This design was run with a modified .lib file in place of the original IHP SG13G2 PDK's. Gate delays, capacitances and power were changed (see the excerpt below), so these are not the results of the original IHP SG13G2. The PDK's .lef, .gds and wire RC files are unchanged.

`config.mk`:
```
export PLATFORM = ihp-sg13g2
export DESIGN_NAME = cycle_term_ctrl
export DESIGN_NICKNAME = d
export VERILOG_FILES = /design/src/rtl/cycle_term_ctrl.sv
export SDC_FILE = /design/constraint.sdc
export NUM_CORES = 1
export LEC_CHECK = 0
export BUFFER_PORTS_ARGS = -buffer_cell sg13g2_buf_2
export CORE_ASPECT_RATIO = 1.4
export CORE_UTILIZATION = 40
export DETAILED_ROUTE_END_ITERATION = 10
export LIB_FILES = /design/modified/sg13g2_stdcell_typ_1p20V_25C.lib
export RECOVER_POWER = 25
export SETUP_SLACK_MARGIN = 0.5
export SYNTH_ARGS = -nofsm -noshare
export SYNTH_HDL_FRONTEND = slang
export SYNTH_SLANG_ARGS = --single-unit
```
`constraint.sdc`:
```
create_clock -name C14M -period 1.25 [get_ports C14M]
set_input_delay 0.1875 -clock C14M [delete_from_list [all_inputs] [get_ports C14M]]
set_output_delay 0.1875 -clock C14M [all_outputs]
set_load 0.05 [all_outputs]
```
`src/rtl/cycle_term_ctrl.sv`:
```
// Bus-cycle terminator for the 68000 accelerator: per-channel wait-state DTACK,
// external DTACK merge, BERR on unterminated external cycles, safe clock-speed switching.
module cycle_term_ctrl #(
    parameter int NUM_CH      = 2,
    parameter int WS_WIDTH    = 4,
    parameter int SYNC_STAGES = 2,
    parameter int TIMEOUT     = 255
) (
    input  logic                         C14M,
    input  logic                         RESET,
    input  logic                         AS_CPU_n,
    input  logic [NUM_CH-1:0]            CH_SEL,
    input  logic [NUM_CH*WS_WIDTH-1:0]   CH_WS,
    input  logic                         DTACK_MB_n,
    input  logic                         M6800_DTACK_n,
    input  logic                         SW1,
    output logic                         DTACK_n,
    output logic                         BERR_n,
    output logic                         CLK_SEL,
    output logic [NUM_CH-1:0]            CH_ACK
);

    localparam int IW = (NUM_CH > 32'sd1) ? $clog2(NUM_CH) : 32'sd1;
    localparam int TW = $clog2(TIMEOUT + 32'sd1);
    localparam logic [TW-1:0]       T_LAST = TW'(TIMEOUT - 32'sd1);
    localparam logic [TW-1:0]       T_ONE  = TW'(1'b1);
    localparam logic [WS_WIDTH-1:0] W_ONE  = WS_WIDTH'(1'b1);

    typedef enum logic [2:0] {
        S_IDLE = 3'd0,
        S_WAIT = 3'd1,
        S_EXT  = 3'd2,
        S_ACK  = 3'd3,
        S_ERR  = 3'd4,
        S_DONE = 3'd5
    } state_t;

    logic [SYNC_STAGES-1:0] as_sync_r;
    logic [SYNC_STAGES-1:0] sw_sync_r;
    logic                   as_s;
    logic                   sw_s;
    logic                   ext_ack_s;
    logic                   sel_any_s;
    logic [IW-1:0]          sel_idx_s;
    logic [WS_WIDTH-1:0]    sel_ws_s;

    state_t                 state_r,       state_nxt_s;
    logic [WS_WIDTH-1:0]    cnt_r,         cnt_nxt_s;
    logic [TW-1:0]          tcnt_r,        tcnt_nxt_s;
    logic [IW-1:0]          idx_r,         idx_nxt_s;
    logic                   dtack_int_n_r, dtack_int_n_nxt_s;
    logic                   berr_n_r,      berr_n_nxt_s;
    logic                   clk_sel_r,     clk_sel_nxt_s;
    logic [NUM_CH-1:0]      ch_ack_r,      ch_ack_nxt_s;

    function automatic logic [NUM_CH-1:0] onehot(input logic [IW-1:0] idx);
        logic [NUM_CH-1:0] v;
        for (int i = 0; i < NUM_CH; i++) begin
            v[i] = (idx == IW'(i));
        end
        return v;
    endfunction

    // Synchronisers for the asynchronous address strobe and speed switch
    always_ff @(posedge C14M) begin
        if (RESET) begin
            as_sync_r <= {SYNC_STAGES{1'b1}};
            sw_sync_r <= {SYNC_STAGES{1'b1}};
        end else begin
            as_sync_r <= {as_sync_r[SYNC_STAGES-2:0], AS_CPU_n};
            sw_sync_r <= {sw_sync_r[SYNC_STAGES-2:0], SW1};
        end
    end

    assign as_s      = as_sync_r[SYNC_STAGES-1];
    assign sw_s      = sw_sync_r[SYNC_STAGES-1];
    assign ext_ack_s = ~(DTACK_MB_n & M6800_DTACK_n);
    assign sel_any_s = |CH_SEL;
    assign DTACK_n   = dtack_int_n_r & DTACK_MB_n & M6800_DTACK_n;
    assign BERR_n    = berr_n_r;
    assign CLK_SEL   = clk_sel_r;
    assign CH_ACK    = ch_ack_r;

    // Priority encoder: lowest selected channel and its wait-state count
    always_comb begin
        sel_idx_s = {IW{1'b0}};
        sel_ws_s  = {WS_WIDTH{1'b0}};
        for (int i = NUM_CH - 1; i >= 32'sd0; i--) begin
            sel_idx_s = CH_SEL[i] ? IW'(i) : sel_idx_s;
            sel_ws_s  = CH_SEL[i] ? CH_WS[i*WS_WIDTH +: WS_WIDTH] : sel_ws_s;
        end
    end

    // Next-state and next-output logic of the termination FSM
    always_comb begin
        state_nxt_s       = state_r;
        cnt_nxt_s         = cnt_r;
        tcnt_nxt_s        = tcnt_r;
        idx_nxt_s         = idx_r;
        dtack_int_n_nxt_s = dtack_int_n_r;
        berr_n_nxt_s      = berr_n_r;
        clk_sel_nxt_s     = clk_sel_r;
        ch_ack_nxt_s      = ch_ack_r;
        case (state_r)
            S_IDLE: begin
                if (!as_s) begin
                    if (sel_any_s) begin
                        state_nxt_s = S_WAIT;
                        cnt_nxt_s   = sel_ws_s;
                        idx_nxt_s   = sel_idx_s;
                    end else begin
                        state_nxt_s = S_EXT;
                        tcnt_nxt_s  = {TW{1'b0}};
                    end
                end else if (DTACK_n) begin
                    // Speed changes only while the bus is fully quiet
                    clk_sel_nxt_s = sw_s;
                end else begin
                    clk_sel_nxt_s = clk_sel_r;
                end
            end
            S_WAIT: begin
                if (as_s) begin
                    state_nxt_s = S_IDLE;
                end else if (cnt_r == {WS_WIDTH{1'b0}}) begin
                    state_nxt_s       = S_ACK;
                    dtack_int_n_nxt_s = 1'b0;
                    ch_ack_nxt_s      = onehot(idx_r);
                end else begin
                    cnt_nxt_s = cnt_r - W_ONE;
                end
            end
            S_ACK: begin
                if (as_s) begin
                    state_nxt_s       = S_IDLE;
                    dtack_int_n_nxt_s = 1'b1;
                    ch_ack_nxt_s      = {NUM_CH{1'b0}};
                end else begin
                    state_nxt_s = S_ACK;
                end
            end
            S_EXT: begin
                // External acknowledge outranks both abort and timeout
                if (ext_ack_s) begin
                    state_nxt_s = S_DONE;
                end else if (as_s) begin
                    state_nxt_s = S_IDLE;
                end else if (tcnt_r == T_LAST) begin
                    state_nxt_s  = S_ERR;
                    berr_n_nxt_s = 1'b0;
                end else begin
                    tcnt_nxt_s = tcnt_r + T_ONE;
                end
            end
            S_ERR: begin
                if (as_s) begin
                    state_nxt_s  = S_IDLE;
                    berr_n_nxt_s = 1'b1;
                end else begin
                    state_nxt_s = S_ERR;
                end
            end
            S_DONE: begin
                if (as_s) begin
                    state_nxt_s = S_IDLE;
                end else begin
                    state_nxt_s = S_DONE;
                end
            end
            default: begin
                state_nxt_s       = S_IDLE;
                dtack_int_n_nxt_s = 1'b1;
                berr_n_nxt_s      = 1'b1;
                ch_ack_nxt_s      = {NUM_CH{1'b0}};
            end
        endcase
    end

    // State, counter and registered output updates
    always_ff @(posedge C14M) begin
        if (RESET) begin
            state_r       <= S_IDLE;
            cnt_r         <= {WS_WIDTH{1'b0}};
            tcnt_r        <= {TW{1'b0}};
            idx_r         <= {IW{1'b0}};
            dtack_int_n_r <= 1'b1;
            berr_n_r      <= 1'b1;
            clk_sel_r     <= 1'b1;
            ch_ack_r      <= {NUM_CH{1'b0}};
        end else begin
            state_r       <= state_nxt_s;
            cnt_r         <= cnt_nxt_s;
            tcnt_r        <= tcnt_nxt_s;
            idx_r         <= idx_nxt_s;
            dtack_int_n_r <= dtack_int_n_nxt_s;
            berr_n_r      <= berr_n_nxt_s;
            clk_sel_r     <= clk_sel_nxt_s;
            ch_ack_r      <= ch_ack_nxt_s;
        end
    end

endmodule

```
`ihp-sg13g2_excerpts/config.mk`:
```
# Some lines of ihp-sg13g2/config.mk
# A value set with ?= is a default, which the design's own settings replace.
export DONT_USE_CELLS += \
sg13g2_lgcp_1 \
sg13g2_sighold \
sg13g2_slgcp_1 \
sg13g2_dfrbp_2
export IO_PLACER_V ?= Metal2
export IO_PLACER_H ?= Metal3
export CORE_MARGIN ?= 17.5
export PLACE_DENSITY ?= 0.65
export MIN_ROUTING_LAYER    ?= Metal2
export MAX_ROUTING_LAYER    ?= Metal5
```
`ihp-sg13g2_excerpts/tech.lef`:
```
# Some lines of ihp-sg13g2/lef/sg13g2_tech.lef
LAYER Metal2
  TYPE ROUTING ;
  DIRECTION VERTICAL ;
  PITCH 0.48 ;
  WIDTH 0.20 ;
END Metal2
LAYER Metal3
  TYPE ROUTING ;
  DIRECTION HORIZONTAL ;
  PITCH 0.42 ;
  WIDTH 0.20 ;
END Metal3
LAYER Metal4
  TYPE ROUTING ;
  DIRECTION VERTICAL ;
  PITCH 0.48 ;
  WIDTH 0.20 ;
END Metal4
LAYER Metal5
  TYPE ROUTING ;
  DIRECTION HORIZONTAL ;
  PITCH 0.42 ;
  WIDTH 0.20 ;
END Metal5
# Some lines of ihp-sg13g2/lef/sg13g2_stdcell.lef
SITE CoreSite
  CLASS CORE ;
  SIZE 0.48 BY 3.78 ;
END CoreSite
```
`ihp-sg13g2_excerpts/setRC.tcl`:
```
# Some lines of ihp-sg13g2/setRC.tcl
# kohm/um and pF/um, for estimates until the routed wires are extracted.
set_layer_rc -layer Metal2 -resistance 2.53519E-03 -capacitance 1.69121E-04
set_layer_rc -layer Metal3 -resistance 1.54329E-03 -capacitance 1.82832E-04
set_layer_rc -layer Metal4 -resistance 6.31424E-04 -capacitance 1.66454E-04
set_layer_rc -layer Metal5 -resistance 6.84051E-04 -capacitance 8.57431E-05
set_wire_rc -signal -resistance 2.07259E-03 -capacitance 1.73072E-04
set_wire_rc -clock -resistance 2.48603E-03 -capacitance 1.44812E-04
```
`ihp-sg13g2_excerpts/modified/cells.lib`:
```
/* modified .lib (not the original values) */
/* Excerpt of the modified library that the flow read. Cells: for some kinds of gate, the type with
   the most instances after synthesis of run 1. Some cells of the worst setup path after synthesis
   of run 1 are included. Some of that path's arcs have their delay table, with only the index
   points near the path's slews and loads. Of an arc's conditions, only those that set its delay on
   the path are kept. Further tables are examples, with their first few index points only.
   Everything else is left out. */
/* /design/modified/sg13g2_stdcell_typ_1p20V_25C.lib (modified) */
library (sg13g2_stdcell_typ_1p20V_25C) {
  delay_model : table_lookup;
  capacitive_load_unit (1,pf);
  leakage_power_unit : "1pW";
  time_unit : "1ns";
  voltage_unit : "1V";
  nom_voltage : 1.2;
  power_lut_template (POWER_7x7ds1) {
    variable_1 : input_transition_time;
    variable_2 : total_output_net_capacitance;
  }
  lu_table_template (TIMING_DELAY_7x7ds1) {
    variable_1 : input_net_transition;
    variable_2 : total_output_net_capacitance;
  }
  power_lut_template (passive_POWER_7x1ds1) {
    variable_1 : input_transition_time;
  }
  cell (sg13g2_a22oi_1) {
    area : 10.8486;
    cell_leakage_power : 95.8169;
    pin (Y) {
      direction : "output";
      function : "!((A1*A2)+(B1*B2))";
      timing () {
        related_pin : "A1";
        timing_sense : negative_unate;
        timing_type : combinational;
        cell_rise (TIMING_DELAY_7x7ds1) {
          index_1 ("0.0186, 0.0966");
          index_2 ("0.001, 0.0234");
          values ( \
            "0.0421787, 0.144729", \
            "0.0639818, 0.170708" \
          );
        }
      }
    }
    pin (A1) {
      direction : "input";
      capacitance : 0.00381744;
      rise_capacitance : 0.0037891;
      fall_capacitance : 0.00384578;
    }
    pin (A2) {
      direction : "input";
      capacitance : 0.0038077;
      rise_capacitance : 0.00387088;
      fall_capacitance : 0.00374453;
    }
    pin (B1) {
      direction : "input";
      capacitance : 0.00373658;
      rise_capacitance : 0.00390531;
      fall_capacitance : 0.00356786;
    }
    pin (B2) {
      direction : "input";
      capacitance : 0.00370893;
      rise_capacitance : 0.00378691;
      fall_capacitance : 0.00363096;
    }
  }
  cell (sg13g2_and2_1) {
    area : 9.072;
    cell_leakage_power : 107.336;
    pin (X) {
      direction : "output";
      function : "(A*B)";
      timing () {
        related_pin : "A";
        timing_sense : positive_unate;
        timing_type : combinational;
        cell_rise (TIMING_DELAY_7x7ds1) {
          index_1 ("0.0186, 0.0966");
          index_2 ("0.001, 0.0234");
          values ( \
            "0.0583418, 0.118872", \
            "0.0866687, 0.148056" \
          );
        }
      }
    }
    pin (A) {
      direction : "input";
      capacitance : 0.00254256;
      rise_capacitance : 0.00254437;
      fall_capacitance : 0.00254074;
    }
    pin (B) {
      direction : "input";
      capacitance : 0.00253612;
      rise_capacitance : 0.0025895;
      fall_capacitance : 0.00248274;
    }
  }
  cell (sg13g2_buf_8) {
    area : 23.5872;
    cell_leakage_power : 380.98;
    pin (X) {
      direction : "output";
      function : "A";
      timing () {
        related_pin : "A";
        timing_sense : positive_unate;
        timing_type : combinational;
        cell_fall (TIMING_DELAY_7x7ds1) {
          index_1 ("0.0186, 0.0966, 0.174");
          index_2 ("0.001, 0.1872");
          values ( \
            "0.0466502, 0.0951522", \
            "0.0741465, 0.123544", \
            "0.0924534, 0.143452" \
          );
        }
      }
    }
    pin (A) {
      direction : "input";
      capacitance : 0.0106216;
      rise_capacitance : 0.010799;
      fall_capacitance : 0.0104442;
    }
  }
  cell (sg13g2_dfrbpq_1) {
    area : 48.9888;
    cell_leakage_power : 321.625;
    pin (Q) {
      direction : "output";
      function : "IQ";
      timing () {
        related_pin : "CLK";
        timing_sense : non_unate;
        timing_type : rising_edge;
        cell_rise (TIMING_DELAY_7x7ds1) {
          index_1 ("0.0186, 0.0966, 0.174");
          index_2 ("0.001, 0.0234, 0.039");
          values ( \
            "0.106292, 0.150658, 0.180113", \
            "0.13184, 0.176597, 0.206131", \
            "0.149295, 0.19397, 0.223496" \
          );
        }
      }
    }
    pin (CLK) {
      direction : "input";
      capacitance : 0.00340671;
      rise_capacitance : 0.0036523;
      fall_capacitance : 0.00312018;
      internal_power () {
        rise_power (passive_POWER_7x1ds1) {
          index_1 ("0.0186, 0.0966, 0.174");
          values ( \
            "0.0204366, 0.0197219, 0.0197708" \
          );
        }
      }
    }
    pin (D) {
      direction : "input";
      capacitance : 0.00174613;
      rise_capacitance : 0.00173372;
      fall_capacitance : 0.00175856;
    }
    pin (RESET_B) {
      direction : "input";
      capacitance : 0.00625659;
      rise_capacitance : 0.00626881;
      fall_capacitance : 0.00624641;
    }
    ff (IQ,IQN) {
      clear : "RESET_B'";
      clocked_on : "CLK";
      next_state : "D";
    }
  }
  cell (sg13g2_inv_1) {
    area : 5.4432;
    cell_leakage_power : 56.7029;
    pin (Y) {
      direction : "output";
      function : "!(A)";
      timing () {
        related_pin : "A";
        timing_sense : negative_unate;
        timing_type : combinational;
        cell_rise (TIMING_DELAY_7x7ds1) {
          index_1 ("0.0186, 0.0966");
          index_2 ("0.001, 0.0234, 0.039");
          values ( \
            "0.0215929, 0.0891417, 0.134544", \
            "0.0418251, 0.133748, 0.180959" \
          );
        }
      }
    }
    pin (A) {
      direction : "input";
      capacitance : 0.00372769;
      rise_capacitance : 0.00379496;
      fall_capacitance : 0.00366042;
    }
  }
  cell (sg13g2_mux2_1) {
    area : 18.144;
    cell_leakage_power : 216.778;
    pin (X) {
      direction : "output";
      function : "(!S*A0)+(S*A1)";
      timing () {
        related_pin : "S";
        timing_sense : negative_unate;
        timing_type : combinational;
        when : "(A0 * !A1)";
        cell_fall (TIMING_DELAY_7x7ds1) {
          index_1 ("0.0966, 0.174");
          index_2 ("0.001, 0.0234");
          values ( \
            "0.106635, 0.147558", \
            "0.119825, 0.160675" \
          );
        }
      }
    }
    pin (A0) {
      direction : "input";
      capacitance : 0.00280836;
      rise_capacitance : 0.00285124;
      fall_capacitance : 0.00276546;
    }
    pin (A1) {
      direction : "input";
      capacitance : 0.00291346;
      rise_capacitance : 0.00295617;
      fall_capacitance : 0.00287074;
    }
    pin (S) {
      direction : "input";
      capacitance : 0.00510081;
      rise_capacitance : 0.00514756;
      fall_capacitance : 0.00505407;
    }
  }
  cell (sg13g2_nand2_1) {
    area : 7.2576;
    cell_leakage_power : 40.6228;
    pin (Y) {
      direction : "output";
      function : "!(A*B)";
      timing () {
        related_pin : "A";
        timing_sense : negative_unate;
        timing_type : combinational;
        cell_rise (TIMING_DELAY_7x7ds1) {
          index_1 ("0.0186, 0.0966");
          index_2 ("0.001, 0.0234");
          values ( \
            "0.020219, 0.0773057", \
            "0.038898, 0.115267" \
          );
        }
      }
    }
    pin (A) {
      direction : "input";
      capacitance : 0.00430004;
      rise_capacitance : 0.00436218;
      fall_capacitance : 0.00423789;
    }
    pin (B) {
      direction : "input";
      capacitance : 0.0044374;
      rise_capacitance : 0.00461308;
      fall_capacitance : 0.0042617;
    }
  }
  cell (sg13g2_nor2_1) {
    area : 7.2576;
    cell_leakage_power : 37.3156;
    pin (Y) {
      direction : "output";
      function : "!(A+B)";
      internal_power () {
        related_pin : "B";
        rise_power (POWER_7x7ds1) {
          index_1 ("0.0186, 0.0966, 0.174");
          index_2 ("0.001, 0.0234, 0.039");
          values ( \
            "0.00302731, 0.00359354, 0.00359694", \
            "0.00291426, 0.00325026, 0.0032984", \
            "0.00312309, 0.00322028, 0.00324609" \
          );
        }
      }
    }
    pin (A) {
      direction : "input";
      capacitance : 0.0044698;
      rise_capacitance : 0.0044279;
      fall_capacitance : 0.00451169;
    }
    pin (B) {
      direction : "input";
      capacitance : 0.00429102;
      rise_capacitance : 0.00439937;
      fall_capacitance : 0.00418265;
    }
  }
  cell (sg13g2_nor2_2) {
    area : 10.8864;
    pin (Y) {
      direction : "output";
      function : "!(A+B)";
      timing () {
        related_pin : "B";
        timing_sense : negative_unate;
        timing_type : combinational;
        cell_rise (TIMING_DELAY_7x7ds1) {
          index_1 ("0.0186, 0.0966");
          index_2 ("0.001, 0.0234, 0.039");
          values ( \
            "0.0267124, 0.0854128, 0.124678", \
            "0.044363, 0.114588, 0.154735" \
          );
        }
      }
    }
    pin (A) {
      direction : "input";
      capacitance : 0.00853088;
      rise_capacitance : 0.00846367;
      fall_capacitance : 0.00859809;
    }
    pin (B) {
      direction : "input";
      capacitance : 0.00823835;
      rise_capacitance : 0.00845415;
      fall_capacitance : 0.00802254;
    }
  }
  cell (sg13g2_nor4_2) {
    area : 21.7728;
    pin (Y) {
      direction : "output";
      function : "!(A+B+C+D)";
      timing () {
        related_pin : "C";
        timing_sense : negative_unate;
        timing_type : combinational;
        cell_rise (TIMING_DELAY_7x7ds1) {
          index_1 ("0.0966, 0.174, 0.3294");
          index_2 ("0.001, 0.0468");
          values ( \
            "0.0990419, 0.337661", \
            "0.112729, 0.358549", \
            "0.13236, 0.400873" \
          );
        }
      }
    }
    pin (A) {
      direction : "input";
      capacitance : 0.00846555;
      rise_capacitance : 0.00836775;
      fall_capacitance : 0.00856334;
    }
    pin (B) {
      direction : "input";
      capacitance : 0.00840423;
      rise_capacitance : 0.00837872;
      fall_capacitance : 0.00842971;
    }
    pin (C) {
      direction : "input";
      capacitance : 0.00833793;
      rise_capacitance : 0.00837922;
      fall_capacitance : 0.00829664;
    }
    pin (D) {
      direction : "input";
      capacitance : 0.00813494;
      rise_capacitance : 0.00840646;
      fall_capacitance : 0.00786341;
    }
  }
  cell (sg13g2_o21ai_1) {
    area : 9.072;
    cell_leakage_power : 77.2504;
    pin (Y) {
      direction : "output";
      function : "!((A1+A2)*B1)";
      timing () {
        related_pin : "A2";
        timing_sense : negative_unate;
        timing_type : combinational;
        cell_fall (TIMING_DELAY_7x7ds1) {
          index_1 ("0.0186, 0.0966, 0.174");
          index_2 ("0.001, 0.0234, 0.039");
          values ( \
            "0.0373563, 0.126989, 0.187967", \
            "0.0594373, 0.160304, 0.222069", \
            "0.0715077, 0.187769, 0.252462" \
          );
        }
      }
      internal_power () {
        related_pin : "B1";
        rise_power (POWER_7x7ds1) {
          index_1 ("0.0186, 0.0966, 0.174");
          index_2 ("0.001, 0.0234");
          values ( \
            "0.00267552, 0.00348686", \
            "0.00243322, 0.00311398", \
            "0.00266747, 0.00288545" \
          );
        }
      }
    }
    pin (A1) {
      direction : "input";
      capacitance : 0.00465274;
      rise_capacitance : 0.00478057;
      fall_capacitance : 0.00452491;
    }
    pin (A2) {
      direction : "input";
      capacitance : 0.00461003;
      rise_capacitance : 0.00486801;
      fall_capacitance : 0.00435205;
    }
    pin (B1) {
      direction : "input";
      capacitance : 0.00442929;
      rise_capacitance : 0.00455348;
      fall_capacitance : 0.0043051;
    }
  }
  cell (sg13g2_or2_1) {
    area : 9.072;
    cell_leakage_power : 86.1713;
    pin (X) {
      direction : "output";
      function : "(A+B)";
      timing () {
        related_pin : "B";
        timing_sense : positive_unate;
        timing_type : combinational;
        cell_fall (TIMING_DELAY_7x7ds1) {
          index_1 ("0.0186, 0.0966");
          index_2 ("0.001, 0.0234");
          values ( \
            "0.0774147, 0.135716", \
            "0.106179, 0.165259" \
          );
        }
      }
    }
    pin (A) {
      direction : "input";
      capacitance : 0.00328344;
      rise_capacitance : 0.00327087;
      fall_capacitance : 0.00329599;
    }
    pin (B) {
      direction : "input";
      capacitance : 0.00305517;
      rise_capacitance : 0.00312412;
      fall_capacitance : 0.00298621;
    }
  }
  cell (sg13g2_tiehi) {
    area : 7.2576;
    cell_leakage_power : 30.1944;
    pin (L_HI) {
      direction : "output";
      function : "1";
    }
  }
  cell (sg13g2_xnor2_1) {
    area : 14.5152;
    cell_leakage_power : 142.18;
    pin (Y) {
      direction : "output";
      function : "!(A^B)";
      timing () {
        related_pin : "A";
        timing_sense : non_unate;
        timing_type : combinational;
        cell_rise (TIMING_DELAY_7x7ds1) {
          index_1 ("0.0186, 0.0966");
          index_2 ("0.001, 0.0234");
          values ( \
            "0.0369893, 0.126762", \
            "0.0557177, 0.148636" \
          );
        }
      }
    }
    pin (A) {
      direction : "input";
      capacitance : 0.00680237;
      rise_capacitance : 0.00684253;
      fall_capacitance : 0.00676221;
    }
    pin (B) {
      direction : "input";
      capacitance : 0.00615686;
      rise_capacitance : 0.00618263;
      fall_capacitance : 0.00613108;
    }
  }
}
```
Results with the modified .lib:
After elaboration in Yosys (flattened, before gate mapping):

Cells that the tools add are included.

* bitwise logic cells: 7
* $add $sub $neg: 2
* reductions and logical operators: 14
* eq/ne operators: 20
* mux-type cells: 38

Operators by type and width (number)
* $mux 8: 5
* $mux 3: 8
* $mux 4: 6
* $ne 2x2->1 const B: 12
* $pmux 3 s6: 1
* $pmux 8 s2: 1
* $mux 2: 5
* $reduce_and 5->1: 2
* $reduce_and 3->1: 3
* $add 8x1->8 const B: 1
* $eq 8x8->1 const B: 1
* $mux 1: 8
* $pmux 4 s2: 1
* $reduce_or 4->1: 2
* $eq 3x2->1 const B: 2
* $eq 3x3->1 const B: 2
* $pmux 1 s3: 2
* $pmux 2 s3: 1
* $reduce_and 6->1: 1
* $logic_not 4->1: 1
* $ne 4x4->1 const B: 1
* $not 1->1: 4
* $reduce_and 4->1: 1
* $reduce_bool 2->1: 2
* 6 further kinds: 8

* input bits: 16
* word-level logic and storage cells: 91
* register bits after elaboration: 25
* output and inout bits: 5

Logic depth before layout (Yosys ltp):

Gate-level depths: netlist of run 1.

* depth after elaboration: 5
* depth in mapped cells: 7
* depth with buffers taken out: 5

Worst setup path before layout of run 1:

OpenSTA, ideal clock, no wires.

* path type: input to register
* from: input port CH_SEL[0]
* to: register tcnt_r[7]
* required time: 1.169 ns
* path slack: 0.333 ns
* setup time: 0.081 ns
* arrival time: 0.836 ns
* path buffers: 1
* stages on the path: 6
* path through: buf_8 > nor2_2 > o21ai_1 > nor4_2 > mux2_1 > or2_1

* cells in the longest elaborated chain, start to end: 3

RTL lines
* from (decl): line 12 `input logic [NUM_CH-1:0] CH_SEL,`
* $reduce_or 2->1: line 78 `assign sel_any_s = |CH_SEL;`
* $ne 2x2->1 (no source line)
* $reduce_and 6->1 (no source line)
* to (signal assigned): line 184 `tcnt_r <= {TW{1'b0}};`
* to (signal assigned): line 193 `tcnt_r <= tcnt_nxt_s;`
* to (decl): line 49 `logic [TW-1:0] tcnt_r, tcnt_nxt_s;`

Every way passes these cells.
A chain may end at the register's enable or synchronous reset.

Worst setup path after layout of run 1:

* from: input port M6800_DTACK_n
* to: register tcnt_r[7]

* cells in the longest elaborated chain, start to end: 3

RTL lines
* from (decl): line 15 `input logic M6800_DTACK_n,`
* $and 1x1->1: line 77 `assign ext_ack_s = ~(DTACK_MB_n & M6800_DTACK_n);`
* $ne 2x2->1 (no source line)
* $reduce_and 6->1 (no source line)

Every way passes these cells.

The excerpt's cells in the synthesized netlist of run 1:

Instances and area
* dfrbpq_1: number 25, area of all instances 1224.7 um2
* nor2_1: number 23, area of all instances 166.9 um2
* o21ai_1: number 16, area of all instances 145.2 um2
* nand2_1: number 10, area of all instances 72.6 um2
* inv_1: number 9, area of all instances 49.0 um2
* or2_1: number 8, area of all instances 72.6 um2
* a22oi_1: number 7, area of all instances 75.9 um2
* xnor2_1: number 6, area of all instances 87.1 um2
* and2_1: number 6, area of all instances 54.4 um2
* nor4_2: number 5, area of all instances 108.9 um2
* mux2_1: number 5, area of all instances 90.7 um2
* buf_8: number 3, area of all instances 70.8 um2
* nor2_2: number 2, area of all instances 21.8 um2
* tiehi: number 1, area of all instances 7.3 um2
* types not in the excerpt (18): number 47, area of all instances 528.0 um2
* all cells: number 173, area of all instances 2775.8 um2

Cell delays on the worst setup path before layout of run 1:

OpenSTA, ideal clock, no wires.

* path type: input to register
* input arrival: 0.1875 ns

Arcs
* buf_8: pins A -> X, transitions fall -> fall, slew at the input 0.0000 ns, fanout 9, load capacitance 0.0383 pF, cell delay 0.0498 ns, arrival at the output 0.2373 ns
* nor2_2: pins B -> Y, transitions fall -> rise, slew at the input 0.0216 ns, fanout 3, load capacitance 0.0126 pF, cell delay 0.0580 ns, arrival at the output 0.2952 ns
* o21ai_1: pins A2 -> Y, transitions rise -> fall, slew at the input 0.0598 ns, fanout 6, load capacitance 0.0304 pF, cell delay 0.1722 ns, arrival at the output 0.4675 ns
* nor4_2: pins C -> Y, transitions fall -> rise, slew at the input 0.1813 ns, fanout 2, load capacitance 0.0113 pF, cell delay 0.1693 ns, arrival at the output 0.6368 ns
* mux2_1: pins S -> X, transitions rise -> fall, slew at the input 0.1474 ns, fanout 1, load capacitance 0.0030 pF, cell delay 0.1189 ns, arrival at the output 0.7557 ns
* or2_1: pins B -> X, transitions fall -> fall, slew at the input 0.0220 ns, fanout 1, load capacitance 0.0018 pF, cell delay 0.0806 ns, arrival at the output 0.8363 ns

* arrival time: 0.8363 ns
* required time: 1.1694 ns
* path slack: 0.3331 ns

Results with the modified .lib:
==> impl_metrics.py, run 1 <==
metrics = {
    "drt": {
        "wl_um": 5140,
        "postRouteAntennaNets": 0,
        "drtIter0Drc": 82,
        "wl_per_cell_um": 19.1,
        "vias": 1380,
        "drt-pass1-iter-count": 4,
        "drcViolationCount": 0,
        "routed_via_density": 5.13,
    },
    "finish": {
        "fillCellCount": 393,
        "stdcell_area_um2": 3650,
        "antennaDiodeCount": 0,
        "drive_gt1_share_pct": 32.3,
        "layout.nets": 284,
        "syn_to_final_growth_pct": 31.3,
        "final_util_pct": 55.0,
    },
    "clock_tree": {
        "numCtsBuffers": 5,
        "clk_path_buf_depth": 2,
        "cts_tree": "done",
        "cts.sinks": 25,
        "clockRootBuffer": "buf_4",
        "clk_latency_ns": 0.15,
        "clk_pin_slew_ns": 0.04,
        "h-tree-depth": 2,
    },
    "pwr": {
        "powerDensity_nw_per_um2": 720,
        "p_leak_nw": 108,
        "vdd_drop_max_mv": 6.84,
        "total_power_w": 0.00262,
    },
    "grt": {
        "grt_usage_pct": 5.20,
        "grt_pass1_vias": 1386,
        "overflow": 0,
        "grt_pass1_wl_um": 8190,
        "grt_max_degree": 9,
        "antenna_found_initial": 0,
    },
    "status": {
        "status": "finished clean",
    },
    "placed_design": {
        "place_congestion": 0.495,
        "placed_area_um2": 3060,
        "portBuffers": 20,
        "dp_hpwl_um": 3570,
    },
    "floorplan": {
        "fp-row-count": 25,
        "initial_core_util_pct": 41.9,
        "dieHeight_um": 134,
        "dieWidth_um": 105,
        "coreArea_um2": 6620,
        "io_pins": 21,
        "tap_cells": 0,
        "dieArea_um2": 14100,
    },
    "sta": {
        "worst_hold_slack_ns": 0.167,
        "maxSlewViolCount": 0,
        "worst_pin_slew_ns": 0.173,
        "skew_ns": 0.00375,
        "drv_fanout": 0,
        "setup_violations": 0,
        "hold_viol": 0,
        "fin_setup_tns_ns": 0,
        "max_freq_mhz": 1220,
        "rsz0062_at_grt": "true",
        "finalCritPeriodShare_pct": 65.7,
        "period_needed_ns": 0.821,
        "max-slew-margin-rel_pct": 93.1,
    },
    "yosys": {
        "yosysSeqAreaShare_pct": 44.1,
        "synthFlopType": "dfrbpq_1",
        "synth_area_um2": 2780,
        "synth.avg_cell_area_um2": 16.0,
        "synth_top_cell_area_share_pct": 44.1,
        "yosysTopAreaCell": "dfrbpq_1",
        "ys_ff_latch": 25,
        "yosys_warnings": 1,
        "ys_top_cells_by_area": "dfrbpq_1, nor2_1, o21ai_1",
        "ys_types": 32,
        "netlist_instances": 173,
    },
    "min_path": {
        "hold_path.class": "in2reg",
    },
    "setup_path": {
        "startpoint_type": "input pin",
        "required_ns": 1.32,
        "crit_arrival_ns": 0.89,
        "path_class": "in2reg",
        "crit_path_end_kind": "register",
        "cp_max_fo": 6,
    },
    "flow_run": {
        "cap_violations": 0,
    },
}
-- Yosys cell counts (all sizes together) (5+ instances only) --
library cell and instances:
and2 6, buf 9, a21oi 7, nand2b 5
or2 8, nor4 8, nand2 12, nor2 25
nor3 9, mux2 5, dfrbpq 25, o21ai 16
xnor2 6, nor2b 5, inv 10, a22oi 7
-- worst max-delay path: stages --
cell	delay, ns
buf_2	0.05
and2_1	0.15
o21ai_1	0.08
buf_2	0.10
nor4_2	0.12
mux2_1	0.12
or2_1	0.08
-- metrics by stage --
step / cells / setup WS (ns)
2_1_floorplan: 197 / 0.339
3_3_place_gp: 219 / 0.224
3_5_place_dp: 219 / 0.216
4_1_cts: 254 / 0.467
5_1_grt: 269 / 0.399
6_report: 269 / 0.429
-- timing repair --
| action | CTS | global route |
|---|---|---|
| setup buffers | 27 | 15 |
| hold buffers | 0 | 0 |
| gates resized for setup | 31 | 17 |
| pin swaps | 16 | 14 |
| endpoints found under the setup margin | 20 | 21 |
-- power by group --
| group | total [W] | switching, W | internal [W] |
|---|---|---|---|
| clock | 0.000427 | 0.000203 | 0.000223 |
| sequential | 0.00200 | 0.00000993 | 0.00199 |
| combinational | 0.000197 | 0.0000939 | 0.000103 |
| total | 0.00262 | 0.000307 | 0.00232 |
-- logic make-up after synthesis --
family          share of synthesized area (%)
simple gates                             29.0
flops                                    44.1
xor+xnor                                 3.14
compound gates                           11.7
mux                                      3.27
other cells                             0.261
buf+inv                                  8.50
-- per-layer routing --
metal / GRT usage, % / vias up / routed length, µm
Metal1: - / 771 / -
Metal2: 15.2 / 564 / 3220
Metal3: 6.64 / 45 / 1670
Metal4: 0 / 0 / 251
Metal5: 0 / - / 0
-- path summary, 6_finish.rpt --
check             cells past startpoint                     from  slack (ns)                      end
hold / removal                        2                      SW1        0.17  sw_sync_r[0]$_SDFF_PP1_
hold reg to reg                       1  sw_sync_r[0]$_SDFF_PP1_        0.20  sw_sync_r[1]$_SDFF_PP1_
setup reg to reg                      6  state_r[0]$_SDFFE_PP0P_        0.44   tcnt_r[7]$_SDFFE_PP0P_
setup / recovery                      7            M6800_DTACK_n        0.43   tcnt_r[7]$_SDFFE_PP0P_
-- cells in the final DEF (no fill, tap or decap), types with 4 or more instances in the layout --
cell and count:
mux2_1 5, inv_1 11, buf_2 31, nor2_2 6, nor4_2 7, nand2_2 4
a22oi_1 7, o21ai_1 16, tiehi 25, nand2b_1 4, and2_1 4, nand2_1 8
or2_1 8, nor3_2 6, a21oi_1 5, buf_1 36, nor2_1 19, xnor2_1 6
buf_4 8, dfrbpq_2 13, dfrbpq_1 12
-- flip-flops by register name, summed over array words and instances, names as in the netlist --
| signal | cells |
|---|---|
| BERR_n | 1 |
| CH_ACK | 2 |
| CLK_SEL | 1 |
| as_sync_r | 2 |
| cnt_r | 4 |
| dtack_int_n_r | 1 |
| idx_r | 1 |
| state_r | 3 |
| sw_sync_r | 2 |
| tcnt_r | 8 |
-- area by class of cell --
| class | count | area, µm² | area share [%] |
|---|---|---|---|
| multi-input combinational | 128 | 1410 | 38.6 |
| clock buffer | 5 | 72.6 | 1.99 |
| tie | 25 | 181 | 4.98 |
| clock inverter | 3 | 16.3 | 0.448 |
| timing repair buffer | 73 | 657 | 18.0 |
| sequential | 25 | 1250 | 34.2 |
| inverter | 10 | 61.7 | 1.69 |
(Power assumes the default switching activity.)
==> inputs of run 2 (changes only) <==
==> constraint.sdc (replaced) <==
create_clock -name C14M -period 0.8 [get_ports C14M]
set_input_delay 0.12 -clock C14M [delete_from_list [all_inputs] [get_ports C14M]]
set_output_delay 0.12 -clock C14M [all_outputs]
set_load 0.05 [all_outputs]
Results with the modified .lib:
==> impl_metrics.py, run 2 (synthesis gave the netlist of run 1 again) <==
metrics = {
    "sta": {
        "drv_fanout": 0,
        "rsz0062_at_grt": "true",
        "maxSlewViolCount": 0,
        "max-slew-margin-rel_pct": 93.4,
        "setup_violations": 5,
        "period_needed_ns": 0.845,
        "max_freq_mhz": 1180,
        "setup_ws_ns": -0.0454,
        "finalCritPeriodShare_pct": 106,
        "worst_pin_slew_ns": 0.166,
        "hold_viol": 0,
        "skew_ns": 0.00277,
    },
    "finish": {
        "final_cell_mix": "buf_1, buf_2, tiehi",
        "final_util_pct": 62.0,
        "largestRegisters": "tcnt_r: 8 flops, cnt_r: 4 flops, state_r: 3 flops",
        "top_register": "tcnt_r",
        "final_common_cell": "buf_1",
        "largest_register_ffs": 8,
        "antennaDiodeCount": 0,
        "drive_gt1_share_pct": 36.3,
        "layout.nets": 321,
        "syn_to_final_growth_pct": 48.0,
    },
    "placed_design": {
        "pre_cts_slack_ns": -0.0355,
        "place_congestion": 0.513,
        "portBuffers": 20,
        "dp_hpwl_um": 3950,
    },
    "grt": {
        "grt_pass1_vias": 1545,
        "overflow": 0,
        "grt_pass1_wl_um": 8940,
        "grt_usage_pct": 5.77,
        "antenna_found_initial": 0,
        "grt_max_degree": 9,
    },
    "setup_path": {
        "path_class": "reg2reg",
        "cp_max_fo": 4,
        "regToRegSetupSlack_ns": -0.05,
        "rr_worst_depth": 6,
        "crit-reg2reg-launch": "as_sync_r[1]$_SDFF_PP1_",
        "reg2reg_to": "cnt_r[1]$_SDFFE_PP0P_",
        "crit_path_end_kind": "register",
        "startpoint_type": "register",
        "crit_arrival_ns": 0.91,
        "required_ns": 0.86,
    },
    "floorplan": {
        "io_pins": 21,
        "initial_core_util_pct": 41.9,
        "tap_cells": 0,
        "dieWidth_um": 105,
        "fp-row-count": 25,
        "dieArea_um2": 14100,
        "dieHeight_um": 134,
        "coreArea_um2": 6620,
    },
    "drt": {
        "wl_um": 5910,
        "postRouteAntennaNets": 0,
        "wl_metal2_um": 3680,
        "vias": 1577,
        "wl_metal3_um": 2020,
        "wl_per_cell_um": 19.3,
        "drt-pass1-iter-count": 4,
        "top_layer_used": "Metal4",
        "metal4_length_um": 212,
        "drcViolationCount": 0,
        "routed_via_density": 5.15,
        "drtIter0Drc": 136,
    },
    "min_path": {
        "holdPathEnd": "as_sync_r[0]$_SDFF_PP1_",
        "hold_path.class": "in2reg",
        "hold_depth": 2,
        "hp-start": "AS_CPU_n",
    },
    "pwr": {
        "p_leak_nw": 96.0,
        "total_power_w": 0.00417,
        "vdd_drop_max_mv": 14.9,
        "powerDensity_nw_per_um2": 1020,
    },
    "status": {
        "violations": "negative setup slack",
        "status": "complete, but fails checks",
    },
    "flow_run": {
        "cap_violations": 0,
    },
    "clock_tree": {
        "cts.sinks": 25,
        "cts_tree": "done",
        "numCtsBuffers": 5,
        "clk_path_buf_depth": 2,
        "clk_pin_slew_ns": 0.04,
        "clockRootBuffer": "buf_4",
        "h-tree-depth": 2,
        "cts.hold.buffers_added": 0,
        "clk_latency_ns": 0.14,
    },
}
[run 2: cell types whose count changed in the layout (fill, tap and decap cells not counted), moves of 2 or more]
cell,delta
a21oi_1,-2
a21oi_2,+2
buf_1,+19
buf_2,+10
buf_8,+9
nand2_1,-2
nand2_2,+2
[run 2: power by group]
part | total (W) | internal, W | switching, W
clock network | 0.000668 | 0.000349 | 0.000319
logic | 0.000381 | 0.000211 | 0.000170
registers | 0.00312 | 0.00311 | 0.0000131
[run 2: timing repair]
item,in CTS,in global routing
setup endpoints to repair,30,26
pin swaps,27,24
setup buffers,24,13
resized for setup,51,20
[run 2: per-stage QoR]
step	hold slack (ns)	instance area (µm²)	TNS [ns]	std cells
CTS	0.0988	3920	-0.00124	293
floorplan	0.182	3050	-0.101	197
global placement	0.199	3420	-0.0908	261
detailed placement	0.202	3420	-0.129	261
finish	0.105	4110	-0.0973	306
global route	0.0964	4110	-0.662	306
[run 2: per-layer routing]
metal   vias to the layer above  global-route usage (%)
Metal2                      666                    16.3
Metal4                        0                   0.204
Metal3                       54                    7.61
Metal1                      857                       -
Metal5                        -                       0
[run 2: worst max-delay path by stage]
stage / start / to / slack (ns) / cells after the start
after global routing: cnt_r[1]$_SDFFE_PP0P_ / cnt_r[0]$_SDFFE_PP0P_ / -0.09 / 6
after floorplan: as_sync_r[1]$_SDFF_PP1_ / tcnt_r[7]$_SDFFE_PP0P_ / -0.07 / 6
after CTS: tcnt_r[3]$_SDFFE_PP0P_ / tcnt_r[0]$_SDFFE_PP0P_ / -0.001 / 7
final: as_sync_r[1]$_SDFF_PP1_ / cnt_r[1]$_SDFFE_PP0P_ / -0.05 / 6
after global placement: tcnt_r[5]$_SDFFE_PP0P_ / state_r[2]$_SDFFE_PP0P_ / -0.03 / 5
after detailed placement: CH_SEL[1] / tcnt_r[5]$_SDFFE_PP0P_ / -0.04 / 7
[run 2: critical path: stages, from the launching register on]
cell      delay (ns)
dfrbpq_2        0.15
buf_8           0.06
nor4_2          0.15
o21ai_1         0.12
buf_1           0.07
or3_1           0.15
a21oi_2         0.06
[run 2: layout make-up]
type	instances	area, µm²
Clock buffer	5	72.6
Clock inverter	3	16.3
Fill cell	381	2510
Inverter	10	61.7
Multi-Input combinational cell	128	1440
Sequential cell	25	1250
Tie cell	25	181
Timing Repair Buffer	110	1080
==> inputs of run 3 (changes only) <==
--- a/config.mk
+++ b/config.mk
@@ -5,6 +5,7 @@
 export SDC_FILE = /design/constraint.sdc
 export NUM_CORES = 1
 export LEC_CHECK = 0
+export ABC_AREA = 1
 export BUFFER_PORTS_ARGS = -buffer_cell sg13g2_buf_2
 export CORE_ASPECT_RATIO = 1.4
 export CORE_UTILIZATION = 40
Results with the modified .lib:
==> impl_metrics.py, run 3 <==
metrics = {
    "status": {
        "status": "complete, but fails checks",
        "violations": "negative setup slack",
    },
    "floorplan": {
        "io_pins": 21,
        "dieHeight_um": 133,
        "dieArea_um2": 13900,
        "fp-row-count": 25,
        "tap_cells": 0,
        "dieWidth_um": 105,
        "initial_core_util_pct": 41.7,
        "coreArea_um2": 6530,
    },
    "setup_path": {
        "crit_start": "state_r[2]$_SDFFE_PP0P_",
        "crit_path_end_kind": "register",
        "cp_max_fo": 5,
        "crit-reg2reg-launch": "state_r[2]$_SDFFE_PP0P_",
        "path_class": "reg2reg",
        "rr_worst_depth": 11,
        "required_ns": 0.86,
        "regToRegSetupSlack_ns": -0.07,
        "crit_arrival_ns": 0.94,
        "reg2reg_to": "state_r[1]$_SDFFE_PP0P_",
        "startpoint_type": "register",
        "timing.critical_path.to": "state_r[1]$_SDFFE_PP0P_",
    },
    "clock_tree": {
        "cts_tree": "done",
        "cts.sinks": 25,
        "numCtsBuffers": 5,
        "clockRootBuffer": "buf_4",
        "clk_path_buf_depth": 2,
        "clk_pin_slew_ns": 0.04,
        "clk_latency_ns": 0.15,
        "h-tree-depth": 2,
    },
    "sta": {
        "max_freq_mhz": 1140,
        "worst_hold_slack_ns": 0.0994,
        "hold_viol": 0,
        "skew_ns": 0.00706,
        "fin_setup_tns_ns": -0.746,
        "maxSlewViolCount": 0,
        "setup_ws_ns": -0.0742,
        "setup_violations": 17,
        "max-slew-margin-rel_pct": 93.4,
        "drv_fanout": 0,
        "period_needed_ns": 0.874,
        "rsz0062_at_grt": "true",
        "worst_pin_slew_ns": 0.165,
        "finalCritPeriodShare_pct": 109,
    },
    "finish": {
        "final_common_cell": "buf_1",
        "top_register": "tcnt_r",
        "drive_gt1_share_pct": 36.3,
        "stdcell_area_um2": 4180,
        "final_cell_mix": "buf_1, tiehi, buf_2",
        "largestRegisters": "tcnt_r: 8 flops, cnt_r: 4 flops, state_r: 3 flops",
        "syn_to_final_growth_pct": 53.6,
        "layout.nets": 340,
        "antennaDiodeCount": 0,
        "largest_register_ffs": 8,
    },
    "grt": {
        "grt_usage_pct": 5.59,
        "grt_max_degree": 9,
        "grt_pass1_vias": 1490,
        "overflow": 0,
        "grt_pass1_wl_um": 8610,
        "antenna_found_initial": 0,
    },
    "yosys": {
        "synthFlopType": "dfrbpq_1",
        "synth.avg_cell_area_um2": 13.7,
        "yosys-top-cells-count": "nand2_1, a21oi_1, dfrbpq_1",
        "ys_ff_latch": 25,
        "ys_top_cells_by_area": "dfrbpq_1, nand2_1, a21oi_1",
        "yosysTopAreaCell": "dfrbpq_1",
        "synth_area_um2": 2720,
        "yosysMostFrequentCell": "nand2_1",
        "yosys_warnings": 1,
        "synth_top_cell_area_share_pct": 45.0,
        "ys_types": 29,
        "yosysSeqAreaShare_pct": 45.0,
        "netlist_instances": 199,
    },
    "pwr": {
        "powerDensity_nw_per_um2": 1070,
        "vdd_drop_max_mv": 14.6,
        "total_power_w": 0.00449,
        "p_leak_nw": 93.4,
    },
    "drt": {
        "wl_metal3_um": 1910,
        "wl_metal2_um": 3310,
        "drcViolationCount": 0,
        "routed_via_density": 4.84,
        "drtIter0Drc": 73,
        "metal4_length_um": 105,
        "drt-pass1-iter-count": 4,
        "wl_per_cell_um": 16.4,
        "vias": 1572,
        "postRouteAntennaNets": 0,
        "wl_um": 5330,
    },
    "placed_design": {
        "pre_cts_slack_ns": -0.102,
        "placed_area_um2": 3530,
        "dp_hpwl_um": 3940,
        "portBuffers": 20,
        "place_congestion": 0.452,
    },
    "flow_run": {
        "cap_violations": 0,
    },
    "min_path": {
        "hold_depth": 2,
        "hold_path.class": "in2reg",
    },
}
[run 3: routing by layer]
metal   part of all wire [%]  global-route usage (%)
Metal2                    62                    16.1
Metal3                    36                    7.38
Metal4                   2.0                       0
Metal5                     0                       0
[run 3: metrics by stage]
stage,cells,utilization [%]
after global placement,297,54.1
after global routing,325,64.0
final,325,64.0
after detailed placement,297,54.1
after floorplan,223,-
after CTS,320,60.9
[run 3: worst max-delay path: stages (launching register included)]
cell,delay (ns)
dfrbpq_2,0.16
inv_4,0.04
nand2_2,0.05
nor2_2,0.06
buf_2,0.06
nand3b_1,0.11
buf_1,0.07
buf_1,0.04
buf_1,0.05
nand2_1,0.03
nand2_1,0.05
a21oi_1,0.05
[run 3: cell families after synthesis]
logic type                synth area share (%)
buffers and inverters                     7.80
and+or+nand+nor                           30.0
AOI/OAI and AO/OA                         15.2
xor gates and xnor gates                  1.07
muxes                                    0.666
DFF                                       45.0
other                                    0.267
[run 3: worst min path at each step]
stage,from,to,slack (ns)
2_1_floorplan,as_sync_r[0]$_SDFF_PP1_,as_sync_r[1]$_SDFF_PP1_,0.19
3_3_place_gp,as_sync_r[0]$_SDFF_PP1_,as_sync_r[1]$_SDFF_PP1_,0.19
3_5_place_dp,as_sync_r[0]$_SDFF_PP1_,as_sync_r[1]$_SDFF_PP1_,0.19
4_1_cts,AS_CPU_n,as_sync_r[0]$_SDFF_PP1_,0.09
5_1_grt,AS_CPU_n,as_sync_r[0]$_SDFF_PP1_,0.09
6_report,AS_CPU_n,as_sync_r[0]$_SDFF_PP1_,0.1
[run 3: power breakdown]
part	total (W)	internal, W	switching (W)
logic	0.000628	0.000327	0.000302
clock network	0.000671	0.000349	0.000322
registers	0.00319	0.00316	0.0000271
[run 3: final cells by class]
type / instances / area, µm²
Clock buffer: 5 / 72.6
Clock inverter: 3 / 16.3
Fill cell: 358 / 2350
Inverter: 25 / 205
Multi-Input combinational cell: 143 / 1470
Sequential cell: 25 / 1240
Tie cell: 25 / 181
Timing Repair Buffer: 99 / 1000
[run 3: repair_timing]
action                                  CTS  global route
pin swaps                                13            17
gates cloned                              0             0
gates resized for setup                  46            31
setup buffers                            15             5
hold buffers                              0             0
endpoints found under the setup margin   30            30
